**config.mk**
```make
export PLATFORM = asap7
export DESIGN_NAME = display_arbiter_flat
export DESIGN_NICKNAME = d
export VERILOG_FILES = /design/src/rtl/display_arbiter_if.sv /design/src/rtl/display_arbiter.sv /design/src/flat_wrapper.sv
export SDC_FILE = /design/constraint.sdc
export NUM_CORES = 1
export LEC_CHECK = 0
export BUFFER_PORTS_ARGS = -buffer_cell BUFx2_ASAP7_75t_R
export CAP_MARGIN = 25
export CORE_ASPECT_RATIO = 2
export CORE_MARGIN = 1.5
export CORE_UTILIZATION = 40
export CORNER = TC
export CTS_CLUSTER_DIAMETER = 5
export DETAILED_ROUTE_END_ITERATION = 10
export HOLD_SLACK_MARGIN = 6.0
export PLACE_DENSITY = 0.69
export SLEW_MARGIN = 15
export SYNTH_ARGS = -nofsm -noshare
export SYNTH_HDL_FRONTEND = slang
export SYNTH_HIERARCHICAL = 1
export SYNTH_MINIMUM_KEEP_SIZE = 0
export SYNTH_SLANG_ARGS = --single-unit
```
**constraint.sdc**
```tcl
# times in ps, capacitances in fF
create_clock -name clk -period 450 [get_ports clk]
set_input_delay 22.5 -clock clk [delete_from_list [all_inputs] [get_ports clk]]
set_output_delay 22.5 -clock clk [all_outputs]
set_load 2 [all_outputs]
```
**src/rtl/display_arbiter_if.sv**
```systemverilog
// Source-side bundle of the display arbiter: requests and values in, grant and display value out.
interface display_arbiter_if #(
  parameter int NREQ = 4
);
  logic [NREQ-1:0]       req;
  logic [NREQ-1:0][15:0] req_value;
  logic [NREQ-1:0]       grant;
  logic [15:0]           value;
  logic [2:0]            owner;
  logic                  busy;

  modport master (output req, req_value, input grant, value, owner, busy);
  modport slave  (input req, req_value, output grant, value, owner, busy);
endinterface

```
**src/rtl/display_arbiter.sv**
```systemverilog
// Round-robin time-share of the 7-segment display value with a minimum dwell per owner.
// Optional source-0 preemption is built when DISPLAY_ARB_PRIORITY_EN is defined.
module display_arbiter_lane (
  input  logic        sel,
  input  logic [15:0] src,
  output logic [15:0] masked
);
  assign masked = sel ? src : 16'h0000;
endmodule

module display_arbiter #(
  parameter int          NREQ       = 4,
  parameter int          DWELL      = 50000000,
  parameter logic [15:0] IDLE_VALUE = 16'h0000
) (
  input logic              clk,
  input logic              reset,
  display_arbiter_if.slave bus
);
  typedef enum logic [1:0] {S_IDLE = 2'd0, S_HOLD = 2'd1, S_ARB = 2'd2} state_e;

  localparam logic [27:0] CNT_LAST = 28'(DWELL - 1);
  localparam logic [2:0]  LAST_RST = 3'(NREQ - 1);

  state_e                state, state_nx;
  logic [NREQ-1:0]       grant_q, grant_d;
  logic [15:0]           value_q, value_d;
  logic [2:0]            owner_q, owner_d, last_q, last_d;
  logic                  busy_q, busy_d;
  logic [27:0]           cnt_q, cnt_d;
  logic                  any_req, own_req, other_req, dwell_end, preempt;
  logic [2:0]            pick;
  logic [NREQ-1:0]       pick_oh, src_oh;
  logic [NREQ-1:0][15:0] lane_val;
  logic [15:0]           src_val;
`ifdef DISPLAY_ARB_PRIORITY_EN
  logic                  prio_q, prio_d;
`endif

  // First requester after 'base', wrapping, ending at 'base' itself.
  function automatic logic [2:0] rr_pick(input logic [NREQ-1:0] r, input logic [2:0] base);
    logic [2:0] p;
    int         idx;
    p = base;
    for (int k = NREQ; k >= 1; k--) begin
      idx = (int'(base) + k) % NREQ;
      if (r[idx]) p = 3'(idx);
    end
    return p;
  endfunction

  function automatic logic [NREQ-1:0] to_oh(input logic [2:0] i);
    logic [NREQ-1:0] oh;
    for (int k = 0; k < NREQ; k++) oh[k] = (int'(i) == k);
    return oh;
  endfunction

  assign any_req   = |bus.req;
  assign own_req   = |(bus.req & grant_q);
  assign other_req = |(bus.req & ~grant_q);
  assign dwell_end = (cnt_q == CNT_LAST);

`ifdef DISPLAY_ARB_PRIORITY_EN
  assign preempt = (state == S_HOLD) && !grant_q[0] && bus.req[0];
  assign pick    = (prio_q && bus.req[0]) ? 3'd0 : rr_pick(bus.req, last_q);
`else
  assign preempt = 1'b0;
  assign pick    = rr_pick(bus.req, last_q);
`endif

  assign pick_oh = to_oh(pick);
  // In HOLD the live owner is sampled; otherwise the source about to be granted.
  assign src_oh  = (state == S_HOLD) ? grant_q : pick_oh;

  for (genvar i = 0; i < NREQ; i++) begin : g_lane
    display_arbiter_lane u_lane (
      .sel    (src_oh[i]),
      .src    (bus.req_value[i]),
      .masked (lane_val[i])
    );
  end

  always_comb begin
    src_val = 16'h0000;
    for (int i = 0; i < NREQ; i++) src_val = src_val | lane_val[i];
  end

  always_ff @(posedge clk) begin
    if (!reset) begin
      state   <= S_IDLE;
      grant_q <= '0;
      value_q <= IDLE_VALUE;
      owner_q <= 3'd0;
      busy_q  <= 1'b0;
      cnt_q   <= 28'd0;
      last_q  <= LAST_RST;
`ifdef DISPLAY_ARB_PRIORITY_EN
      prio_q  <= 1'b0;
`endif
    end else begin
      state   <= state_nx;
      grant_q <= grant_d;
      value_q <= value_d;
      owner_q <= owner_d;
      busy_q  <= busy_d;
      cnt_q   <= cnt_d;
      last_q  <= last_d;
`ifdef DISPLAY_ARB_PRIORITY_EN
      prio_q  <= prio_d;
`endif
    end
  end

  always_comb begin
    state_nx = state;
    case (state)
      S_IDLE:  if (any_req) state_nx = S_HOLD;
      S_HOLD:  if (!own_req || preempt || (dwell_end && other_req)) state_nx = S_ARB;
      S_ARB:   state_nx = any_req ? S_HOLD : S_IDLE;
      default: state_nx = S_IDLE;
    endcase
  end

  always_comb begin
    grant_d = grant_q;
    value_d = value_q;
    owner_d = owner_q;
    busy_d  = busy_q;
    cnt_d   = cnt_q;
    last_d  = last_q;
`ifdef DISPLAY_ARB_PRIORITY_EN
    prio_d  = 1'b0;
`endif
    case (state)
      S_HOLD: begin
        // Value freezes on the edge the owner withdraws, otherwise tracks live.
        if (own_req) value_d = src_val;
        cnt_d = dwell_end ? 28'd0 : cnt_q + 28'd1;
        if (state_nx == S_ARB) begin
          grant_d = '0;
          owner_d = 3'd0;
          busy_d  = 1'b0;
          last_d  = owner_q;
`ifdef DISPLAY_ARB_PRIORITY_EN
          prio_d  = preempt;
`endif
        end
      end
      default: begin
        if (any_req) begin
          grant_d = pick_oh;
          owner_d = pick;
          busy_d  = 1'b1;
          cnt_d   = 28'd0;
          value_d = src_val;
        end else begin
          grant_d = '0;
          owner_d = 3'd0;
          busy_d  = 1'b0;
          value_d = IDLE_VALUE;
        end
      end
    endcase
  end

  assign bus.grant = grant_q;
  assign bus.value = value_q;
  assign bus.owner = owner_q;
  assign bus.busy  = busy_q;
endmodule

```
**src/flat_wrapper.sv**
```systemverilog
// flat-port wrapper written by rule: the top's interface ports become plain ports
module display_arbiter_flat 
#(
  parameter int          NREQ       = 4,
  parameter int          DWELL      = 50000000,
  parameter logic [15:0] IDLE_VALUE = 16'h0000
)
  (clk, reset, bus_req, bus_req_value, bus_grant, bus_value, bus_owner, bus_busy);
  display_arbiter_if #(.NREQ(NREQ)) bus_i ();
  input logic clk;
  input logic reset;
  input wire logic [$bits(bus_i.req)-1:0] bus_req;
  input wire logic [$bits(bus_i.req_value)-1:0] bus_req_value;
  output wire logic [$bits(bus_i.grant)-1:0] bus_grant;
  output wire logic [$bits(bus_i.value)-1:0] bus_value;
  output wire logic [$bits(bus_i.owner)-1:0] bus_owner;
  output wire logic [$bits(bus_i.busy)-1:0] bus_busy;
  assign bus_i.req = bus_req;
  assign bus_i.req_value = bus_req_value;
  assign bus_grant = bus_i.grant;
  assign bus_value = bus_i.value;
  assign bus_owner = bus_i.owner;
  assign bus_busy = bus_i.busy;
  display_arbiter #(.NREQ(NREQ), .DWELL(DWELL), .IDLE_VALUE(IDLE_VALUE)) u_core (.clk(clk), .reset(reset), .bus(bus_i));
endmodule
```
Word-level counts from Yosys, hierarchy flattened
Index checks and enable logic that the tools add are counted.
- add/sub/neg operators: 5
- $lt $le $gt $ge: 4
- equal/unequal tests: 9
- muxes and demuxes: 40
- bitwise operators: 10
- reductions and logical operators: 14
- operators by type and width (cell ; number):
    $mux 16 ; 7
    $mux 28 ; 3
    $or 16x16->16 ; 3
    $add 28x1->28 const B ; 1
    $eq 28x26->1 const B ; 1
    $mux 3 ; 7
    $lt 3x4->1 const B ; 4
    $mux 4 ; 4
    $mux 1 ; 12
    $reduce_or 4->1 ; 3
    $and 4x4->4 ; 2
    $bmux 1 s2 ; 4
    $reduce_or 2->1 ; 4
    $eq 3x3->1 const B ; 2
    $pmux 2 s3 ; 1
    $add 2x1->2 const B ; 2
    $add 2x2->2 const B ; 2
    $and 1x1->1 const A ; 4
    $eq 2x2->1 const B ; 2
    $mux 2 ; 2
    $not 4->4 ; 1
    $eq 3x2->1 const B ; 1
    $logic_not 3->1 ; 1
    $eq 2x1->1 const B ; 1
    8 further kinds ; 8
- register bits: 57
- bits of input ports: 70
- output and inout bits: 24
- logic and storage cells: 89

Longest topological paths before layout
Gate-level depths: netlist of the first run.
- word-level depth: 18
- gate-level depth with buffers: 10
- mapped depth without buffers: 8

Hierarchy
Netlist of the first run, hierarchy kept.
- by module, submodules not included (module ; times used ; cells an instance ; area an instance (µm²) ; seq. area each (µm²)):
    display_arbiter ; 1 ; 400 ; 48.333 ; 16.038
    display_arbiter_lane ; 4 ; 17 ; 2.245 ; 0.000

Least setup slack after synthesis of the first run
OpenSTA, ideal clock, no wires.
- path kind: register to register
- start point: reg u_core.state[0]
- end point: reg u_core.value_q[14] (netlist: u_core/bus.value[14])
- library setup time: 20.3 ps
- data arrival time: 317.7 ps
- required time: 429.7 ps
- setup slack: 112.0 ps
- cell stages (with the launch flop): 10
- path buffers: 2
- clock period less this slack: 338.0 ps
- cells stage by stage: DFFHQNx1 -> INVx1 -> NAND2x1 -> BUFx2 -> AND3x1 -> AO21x1 -> BUFx12f -> AND2x4 -> OR5x1 -> AND3x1
- RTL lines (what ; RTL line ; text):
    start, declared ; display_arbiter.sv:25 ; state_e state, state_nx;
    start signal, assigned ; display_arbiter.sv:101 ; state <= state_nx;
    end signal, assigned ; display_arbiter.sv:103 ; value_q <= value_d;
    end, declared ; display_arbiter.sv:27 ; logic [15:0] value_q, value_d;

==> results of run 1 <==
==> how the worst max path moves through the flow <==
stage,start,to,slack (ps),cells past startpoint
after detailed placement,u_core/last_q[1],u_core/bus.value[8],61,8
after CTS,u_core/last_q[1],u_core/bus.value[8],56,8
final,u_core/last_q[1],u_core/bus.value[3],56,8
after global routing,u_core/last_q[1],u_core/bus.value[8],45,8
after global placement,u_core/last_q[1],u_core/bus.value[15],66,8
after floorplan,u_core/state[0],u_core/bus.value[14],112,9
==> layout make-up <==
class                           count  area, um2
Timing Repair Buffer               98       7.23
Clock buffer                        7      0.831
Inverter                           50       2.19
Multi-Input combinational cell    332       35.9
Tap cell                          124       3.62
Fill cell                         765       75.1
Tie cell                            1     0.0437
Clock inverter                      1     0.0729
Sequential cell                    55       16.0
==> metal layers <==
layer	global-route usage [%]	wire length (um)	vias up
M7	0	0	-
M6	0	0	0
M5	1.87	37	0
M4	1.62	90	28
M3	18.1	817	225
M2	15.5	543	2488
M1	-	-	1788
==> Yosys cell counts, types with 5 or more instances <==
cell      number  share of area [%]
NOR3x1         6                1.7
INVx1         50                3.8
OR4x1         16                2.8
OAI21x1        8                1.6
OR5x1         24                4.9
NOR2x1        16                2.4
AND2x2        39                6.0
BUFx2         22                2.8
OA211x2        8                1.6
AO21x1         9                1.4
AO32x1         5                1.0
OR2x2          9                1.4
AND3x1        49                7.5
AND2x4        40                 10
DFFHQNx1      55                 28
NAND2x1       29                4.4
AND5x1         6                1.2
AOI21x1        6                1.2
OR3x1         21                3.2
OA21x2        15                2.7
==> sequential cells by signal (all words and copies together), names as in the netlist <==
register	count
u_core/state	2
u_core/last_q	2
u_core/bus.busy	1
u_core/bus.value	16
u_core/bus.grant	4
u_core/cnt_q	28
u_core/bus.owner	2
==> through the flow <==
stage	total power (uW)	worst slack, ps	instances	hold WS, ps	util [%]
2_1_floorplan	299	112	468	60.9	-
3_3_place_gp	324	66.1	660	62.8	46.1
3_5_place_dp	326	61.0	660	63.7	46.1
4_1_cts	404	56.0	668	13.9	46.7
5_1_grt	414	44.6	668	15.4	46.7
6_report	402	56.2	668	15.4	46.7
==> worst max-delay path, stage by stage (launching register included) <==
cell	delay, ps
DFFHQNx1	85
AND2x2	37
AO21x1	25
AO221x1	40
AND3x1	22
AO21x1	70
AND2x2	47
OR5x1	41
AND3x1	19
==> logic make-up after synthesis <==
family / synth area share (%)
buf+inv: 9.36
compound gates: 14.7
simple gates: 46.8
xor+xnor: 1.12
other cells: 0.0763
flops: 28.0
==> power by group through the flow <==
stage,registers (uW),clock network (uW),logic (uW)
floorplan,177,0,123
global placement,179,0,145
detailed placement,179,0,146
CTS,173,84.3,147
global route,174,87.9,152
finish,173,83.8,146
==> results by group, run 1 <==
Outcome
  – Status: complete, no violations

Placement
  – Gpl congestion: 0.554
  – Cell Area, Placed: between 60 and 70 um2
  – Hpwl dp: about 1200 um
  – IO Port Bufs: 92

Clock tree
  – TritonCTS buffer count: 5
  – H-tree depth: 2
  – Cts hold-fix bufs: 0
  – Clock Path Buffers: 2
  – CTS tree: built
  – CTS resizes: 0
  – Clk root buf: BUFx4
  – Setup bufs post-CTS: 0
  – Clk slew on worst S/H paths: 32 ps
  – Clock latency on the worst-skew pair: 61 ps
  – CTS sink count: between 50 and 60

Worst hold path
  – Min-Delay Endpoint: u_core/cnt_q[8]
  – Hold_sp: reset
  – Hold Crit Class: primary input to register
  – Hold path cells: 3

Power and ir drop
  – Clk pwr share: 20.8%
  – Sw Share: 31.9%
  – Pwr Density: 6110 nW/um2
  – Worst VDD drop: between 1 and 1.5 mV
  – Gate power share: between 30 and 40%
  – Psw: 128 uW
  – Internal: 274 uW
  – Seq pwr share: 42.9%
  – P_leak: 0.0594 uW

STA
  – Minimum clock period: approximately 400 ps
  – Worst-margin pin slew: 160 ps
  – Slew headroom: approximately 50%
  – Final Max Slew Viols: 0
  – Final Skew: ~4.7 ps
  – Final hold vios: 0
  – Max Fclk: 2.54 GHz
  – Final TNS setup: 0 ps
  – RSZ-0062 raised after global routing: no
  – Final Cycle Share: 87.5%
  – Setup violators final: 0

Die
  – Row count: 62
  – Die Ht: 19.9 um
  – Die Area: 228 um2
  – Starting density of the core: between 40% and 50%
  – Die width: 11.5 um
  – Core Region: around 140 um2
  – Boundary Pins: 94

Drt
  – Via density per instance: 6.78
  – DRC: 0
  – WL final: 1490 um
  – DRT antenna net count: 0
  – Routed vias: around 4,500
  – First-pass DRT Iterations: 4
  – Routed WL per cell: 2.23 um
  – First DRT Iteration DRCs: 146

Yosys
  – Post-Syn Nets: roughly 540
  – Async SR Flop Fraction: 0%
  – Most used DFF post-synth: DFFHQNx1
  – Synthesized area: 57.3 um2
  – Synth cell types: 37
  – Avg Inst Size Synth: 0.122 um2
  – Warnings, synthesis: 37
  – Synth Register Bits: 55
  – Synth Instances: 468
  – Register area share after synthesis: 28.0%

Finish
  – Commonest non-fill, non-tap cells in the layout: BUFx2, DFFHQNx1, INVx1, AND3x1, AND2x4
  – Number of diodes: 0
  – Commonest non-fill, non-tap cell in the layout: BUFx2
  – Post-synthesis to final-layout area growth: 15.0%
  – Share of layout cells above drive strength 1: 41.9%
  – Nets: 613
  – Post-route cell area: roughly 66 um2

Global routing
  – Largest net degree at the start of global routing: 45
  – Number of global-route vias before repair: 4,314
  – Global-route wire length before repair: about 2300 um
  – Tot GR Track Use: under 10%
  – GRT overflow: 0

Critical path
  – Critical R2R Capture: u_core/bus.value[3]
  – Worst flop-to-flop path startpoint: u_core/last_q[1]
  – Worst Path Max Fanout: 16
  – CP Data Arrival Time: between 400 and 500 ps
  – Crit path launch type: register
  – R2r setup slk: about 56 ps
  – Critical path class: register to register
  – Reg2Reg Depth: 8
  – Crit path required time: 510 ps
  – Crit path capture type: register

Run
  – Max_cap viols: 0
(Power assumes the default switching activity.)
==> run 2, diff against run 1 <==
--- a/config.mk
+++ b/config.mk
@@ -5,6 +5,7 @@
 export SDC_FILE = /design/constraint.sdc
 export NUM_CORES = 1
 export LEC_CHECK = 0
+export ABC_AREA = 1
 export BUFFER_PORTS_ARGS = -buffer_cell BUFx2_ASAP7_75t_R
 export CAP_MARGIN = 25
 export CORE_ASPECT_RATIO = 2
@@ -14,7 +15,7 @@
 export CTS_CLUSTER_DIAMETER = 5
 export DETAILED_ROUTE_END_ITERATION = 10
 export HOLD_SLACK_MARGIN = 6.0
-export PLACE_DENSITY = 0.69
+export PLACE_DENSITY = 0.68
 export SLEW_MARGIN = 15
 export SYNTH_ARGS = -nofsm -noshare
 export SYNTH_HDL_FRONTEND = slang
==> results by group, run 2 <==
Drt
  – WL final: ~1500 um
  – Routed vias: between 4,000 and 5,000
  – M4 wire length: 97 um
  – DRC: 0
  – Routed M2 length: 521 um
  – DRT antenna net count: 0
  – Via density per instance: 5.92
  – Routed WL per cell: around 1.9 um
  – DR WL M3: roughly 850 um
  – First DRT Iteration DRCs: 66
  – First-pass DRT Iterations: 4

Yosys
  – Synthesized area: 65.1 um2
  – Xor-xnor portion of the synthesized cell area: 2.06%
  – Most used DFF post-synth: DFFHQNx1
  – Register area share after synthesis: 24.6%
  – Largest family of logic cells by synthesized area: simple AND/OR/NAND/NOR gates
  – Adder-cell share of the synthesized area: 0%
  – Synth cell types: 39
  – Cell with the most instances after synthesis: NOR2x1
  – Synth Instances: ~540
  – Warnings, synthesis: 37
  – Post-synthesis simple-gate area fraction: between 40% and 50%
  – Post-synth top area share: 24.6%
  – Largest cells by area after synthesis: DFFHQNx1, NOR2x1, AND2x4
  – Post-synth top cells: NOR2x1, INVx1, DFFHQNx1
  – Compound-gate portion of the synthesized area: 19.4%
  – Largest area contributor in the synthesized netlist: DFFHQNx1
  – Avg Inst Size Synth: roughly 0.12 um2
  – Synth Register Bits: 55
  – Async SR Flop Fraction: 0%
  – Post-Syn Nets: 613

STA
  – Final hold vios: 0
  – Setup violators final: 0
  – Max Fclk: 2.37 GHz
  – Minimum clock period: 422 ps
  – Final Max Slew Viols: 0
  – Final Skew: around 4.3 ps
  – Slew headroom: 41.1%
  – Final TNS setup: 0 ps
  – Final Cycle Share: 93.7%
  – Worst-margin pin slew: 189 ps
  – RSZ-0062 raised after global routing: no

Power and ir drop
  – Pwr Density: 7800 nW/um2
  – Worst VDD drop: 2.13 mV
  – Total power: 589 uW
  – P_leak: roughly 0.067 uW

Finish
  – Share of layout cells above drive strength 1: a little under 40%
  – Commonest non-fill, non-tap cell in the layout: BUFx2
  – Biggest register: u_core/cnt_q
  – Commonest non-fill, non-tap cells in the layout: BUFx2, NOR2x1, INVx1, DFFHQNx1, AND2x2
  – Post-route core utilization: a little under half
  – Max FFs per register: 28
  – Register area: approximately 16 um2
  – Fill cells: 855
  – Footprint of the multi-input gates: roughly 43 um2
  – Post-synthesis to final-layout area growth: 16.1%
  – Number of diodes: 0
  – Nets: 713

Critical path
  – Crit path capture type: register
  – CP Data Arrival Time: between 400 and 500 ps
  – Crit path required time: ~510 ps
  – Crit path launch type: register
  – Critical path class: register to register
  – Worst Path Max Fanout: 16

Clock tree
  – Clk root buf: BUFx4
  – CTS sink count: 55
  – Setup bufs post-CTS: 0
  – Clock latency on the worst-skew pair: 62 ps
  – H-tree depth: 2
  – Clock Path Buffers: 2
  – CTS tree: built
  – Clk slew on worst S/H paths: 33 ps
  – TritonCTS buffer count: 5

Die
  – Row count: 66
  – Die Ht: 21.0 um
  – Die Area: between 200 and 300 um2
  – Die width: 12.0 um
  – Starting density of the core: 40.7%
  – Core Region: 160 um2
  – Boundary Pins: 94

Global routing
  – Global-route wire length before repair: roughly 2400 um
  – GRT overflow: 0
  – Tot GR Track Use: 7.30%
  – Number of global-route vias before repair: 4,639
  – Largest net degree at the start of global routing: 33

Placement
  – IO Port Bufs: 92
  – Hpwl dp: 1220 um
  – Gpl congestion: 0.553

Worst hold path
  – Hold Crit Class: primary input to register

Outcome
  – Status: complete, no violations

Run
  – Max_cap viols: 0
## run 2: changes by cell type in the layout (fill, tap and decap cells not counted), moves of 9 or more
cell and delta:
BUFx2 +12, INVx1 +11, AOI21x1 +30, NAND3x1 +11, NOR2x2 +9, AND3x1 -24, OAI21x1 +11, NOR2x1 +56
NAND2x1 +15, OR4x1 -16, INVx2 +9, OR5x1 -24, OR2x2 -9
## run 2: cells by family after synthesis
family | after synthesis
DFF | 55
buffers and inverters | 93
other | 1
and+or+nand+nor | 280
xor gates and xnor gates | 8
AOI/OAI and AO/OA | 106
## run 2: path summary, 6_finish.rpt
kind	start	to	slack, ps	depth (start not counted)
worst max-delay path	u_core/last_q[0]	u_core/bus.value[4]	28	15
worst min-delay path	bus_req_value[6]	u_core/bus.value[6]	9	5
worst min register to register	u_core/bus.value[15]	u_core/bus.value[15]	66	2
worst max register to register	u_core/last_q[0]	u_core/bus.value[4]	28	15
## run 2: through the flow
stage | setup slack (ps) | instance area [um2] | std cells | hold WS, ps
final | 28.5 | 75.5 | 776 | 9.49
after global routing | 14.0 | 75.5 | 776 | 6.82
after CTS | 2.38 | 75.3 | 773 | 6.67
after detailed placement | 4.73 | 73.8 | 756 | 67.5
after global placement | 12.3 | 73.8 | 756 | 67.6
after floorplan | 72.7 | 65.1 | 543 | 53.0
## run 2: area by class of cell
type	count	area share (%)
Multi-Input combinational cell	394	56.9
Sequential cell	55	21.2
Timing Repair Buffer	114	11.2
Tap cell	132	5.10
Inverter	72	4.46
Clock buffer	5	0.676
Clock inverter	3	0.386
Tie cell	1	0.0579
## run 2: power by group
part	internal (uW)	switching, uW	total [uW]
clock network	24.4	53.6	78.0
registers	178	8.71	187
logic	148	176	324
total	351	239	589
## run 2: critical path, cell delays in order (launching register included)
cell and delay, ps:
DFFHQNx1 82, BUFx3 34, NOR2x1 19, NOR2x1 18
AND2x2 26, INVx1 11, OAI21x1 12, NAND2x1 17
NAND2x1 29, OAI22x1 19, BUFx3 37, AND2x4 31
OR3x1 31, NOR2x1 13, AOI21x1 11, OA21x2 25
## run 2: repair_timing
item                                    4_1_cts  5_1_grt
hold buffers                                  9        3
endpoints found under the setup margin        0       14
endpoints found under the hold margin        12        3
resized for setup                             0        1
## run 2: per-layer routing
| metal | part of all wire (%) | global-route usage, % | vias to the layer above |
|---|---|---|---|
| M6 | 0 | 0 | 0 |
| M7 | 0 | 0 | - |
| M5 | 2.5 | 1.95 | 0 |
| M3 | 56 | 17.6 | 185 |
| M2 | 35 | 13.5 | 2459 |
| M4 | 6.4 | 1.89 | 29 |
| M1 | - | - | 1923 |
==> run 3, diff against run 2 <==
--- a/config.mk
+++ b/config.mk
@@ -10,12 +10,12 @@
 export CAP_MARGIN = 25
 export CORE_ASPECT_RATIO = 2
 export CORE_MARGIN = 1.5
-export CORE_UTILIZATION = 40
+export CORE_UTILIZATION = 35
 export CORNER = TC
 export CTS_CLUSTER_DIAMETER = 5
 export DETAILED_ROUTE_END_ITERATION = 10
 export HOLD_SLACK_MARGIN = 6.0
-export PLACE_DENSITY = 0.68
+export PLACE_DENSITY = 0.62
 export SLEW_MARGIN = 15
 export SYNTH_ARGS = -nofsm -noshare
 export SYNTH_HDL_FRONTEND = slang
==> results by group, run 3 (synthesis gave the netlist of run 2 again) <==
Drt
  – First-pass DRT Iterations: 3
  – DRC: 0
  – DR WL M3: 884 um
  – Via density per instance: 5.89
  – First DRT Iteration DRCs: 45
  – Routed vias: about 4,600
  – M4 wire length: approximately 93 um
  – Routed WL per cell: about 2.0 um
  – Routed M2 length: 531 um
  – WL final: 1550 um
  – DRT antenna net count: 0

STA
  – Final TNS setup: 0 ps
  – Final worst slack: 19.8 ps
  – Slew headroom: 39.1%
  – Final Cycle Share: 95.6%
  – Final hold vios: 0
  – RSZ-0062 raised after global routing: no
  – Minimum clock period: 430 ps
  – Worst-margin pin slew: 195 ps
  – Final Max Slew Viols: 0
  – Hold_ws: 11.3 ps
  – Setup violators final: 0
  – Max Fclk: between 2 and 2.5 GHz
  – Final Skew: between 4 and 5 ps

Finish
  – Post-synthesis to final-layout area growth: 16.4%
  – Share of layout cells above drive strength 1: between 30 and 40%
  – Commonest non-fill, non-tap cells in the layout: BUFx2, NOR2x1, INVx1, DFFHQNx1, AND2x2
  – Nets: 711
  – Footprint of the multi-input gates: roughly 43 um2
  – Max FFs per register: 28
  – Biggest register: u_core/cnt_q
  – Register area: ~16 um2
  – Number of diodes: 0
  – Final instance count without filler cells: 782
  – Fill cells: 952
  – Commonest non-fill, non-tap cell in the layout: BUFx2

Worst hold path
  – Hold Crit Class: primary input to register

Critical path
  – Worst Path Max Fanout: 15
  – Critical path class: register to register
  – CP Data Arrival Time: 491 ps
  – Crit path required time: 510 ps
  – Crit path launch type: register
  – Crit path capture type: register

Clock tree
  – Clk slew on worst S/H paths: 31 ps
  – Clock latency on the worst-skew pair: 61 ps
  – Setup bufs post-CTS: 0
  – CTS sink count: 55
  – Clock Path Buffers: 2
  – TritonCTS buffer count: 5
  – H-tree depth: 2
  – Clk root buf: BUFx4
  – CTS tree: built

Placement
  – Hpwl dp: 1280 um
  – Dpl ws: 22.9 ps
  – IO Port Bufs: 92
  – Cells after DPL: 765
  – Gpl congestion: 0.529

Die
  – Starting density of the core: 35.8%
  – Die Ht: 22.3 um
  – Die Area: between 200 and 300 um2
  – Core Region: around 180 um2
  – Row count: 70
  – Boundary Pins: 94
  – Die width: 12.6 um

Power and ir drop
  – Pwr Density: 7870 nW/um2
  – Worst VDD drop: 2.18 mV
  – Total power: 596 uW
  – P_leak: between 0.06 and 0.07 uW

Global routing
  – Largest net degree at the start of global routing: 33
  – Global-route wire length before repair: 2470 um
  – Number of global-route vias before repair: 4,653
  – GRT overflow: 0
  – Tot GR Track Use: about 6.8%

Run
  – Max_cap viols: 0

Outcome
  – Status: complete, no violations
[run 3: changes by cell type in the layout (fill, tap and decap cells not counted), sizes merged]
| cell | delta |
|---|---|
| BUF | +1 |
| INV | -3 |
[run 3: metal layers]
layer  track usage, %  share of wire [%]  vias up
M1                  -                  -     1923
M2               12.6                 34     2478
M3               16.2                 57      183
M4               1.74                6.0       22
M5               1.89                2.6        0
M6                  0                  0        0
M7                  0                  0        -
[run 3: timing repair]
action	4_1_cts	5_1_grt
gates resized for setup	0	0
hold buffers	9	0
endpoints found under the hold margin	9	0
[run 3: report_power, final]
group,total (uW),internal [uW],switching (uW)
logic,328,150,178
clock network,81.1,34.0,47.1
registers,187,179,8.27
total,596,363,233
[run 3: metrics by stage]
| stage | util, % | instance area [um2] |
|---|---|---|
| 2_1_floorplan | - | 65.1 |
| 3_3_place_gp | 40.9 | 74.2 |
| 3_5_place_dp | 40.9 | 74.2 |
| 4_1_cts | 41.7 | 75.7 |
| 5_1_grt | 41.7 | 75.7 |
| 6_report | 41.7 | 75.7 |
[run 3: critical path, cell delays in order, from the launching register on]
cell and delay (ps):
DFFHQNx1 58, BUFx6f 28, INVx2 21, NAND2x1 20, NAND2x1 13, AND2x2 25, INVx1 12, OAI21x1 15
NAND2x1 20, AOI21x1 18, AO21x1 67, AND2x2 46, OR3x1 31, NOR2x1 13, AOI21x1 11, OA21x2 25
[run 3: final cells by class]
class,instances,share of cell area (%)
Sequential cell,55,21.2
Multi-Input combinational cell,394,56.7
Tie cell,1,0.0577
Clock buffer,8,1.14
Inverter,72,4.45
Timing Repair Buffer,112,11.1
Tap cell,140,5.39
[run 3: path summary, 6_finish.rpt]
check | startpoint | endpoint | slack [ps] | cells past startpoint
worst max-delay path | u_core/last_q[0] | u_core/bus.value[15] | 20 | 15
worst min-delay path | bus_req_value[4] | u_core/bus.value[4] | 11 | 5
worst max register to register | u_core/last_q[0] | u_core/bus.value[15] | 20 | 15
worst min register to register | u_core/cnt_q[3] | u_core/cnt_q[3] | 67 | 2
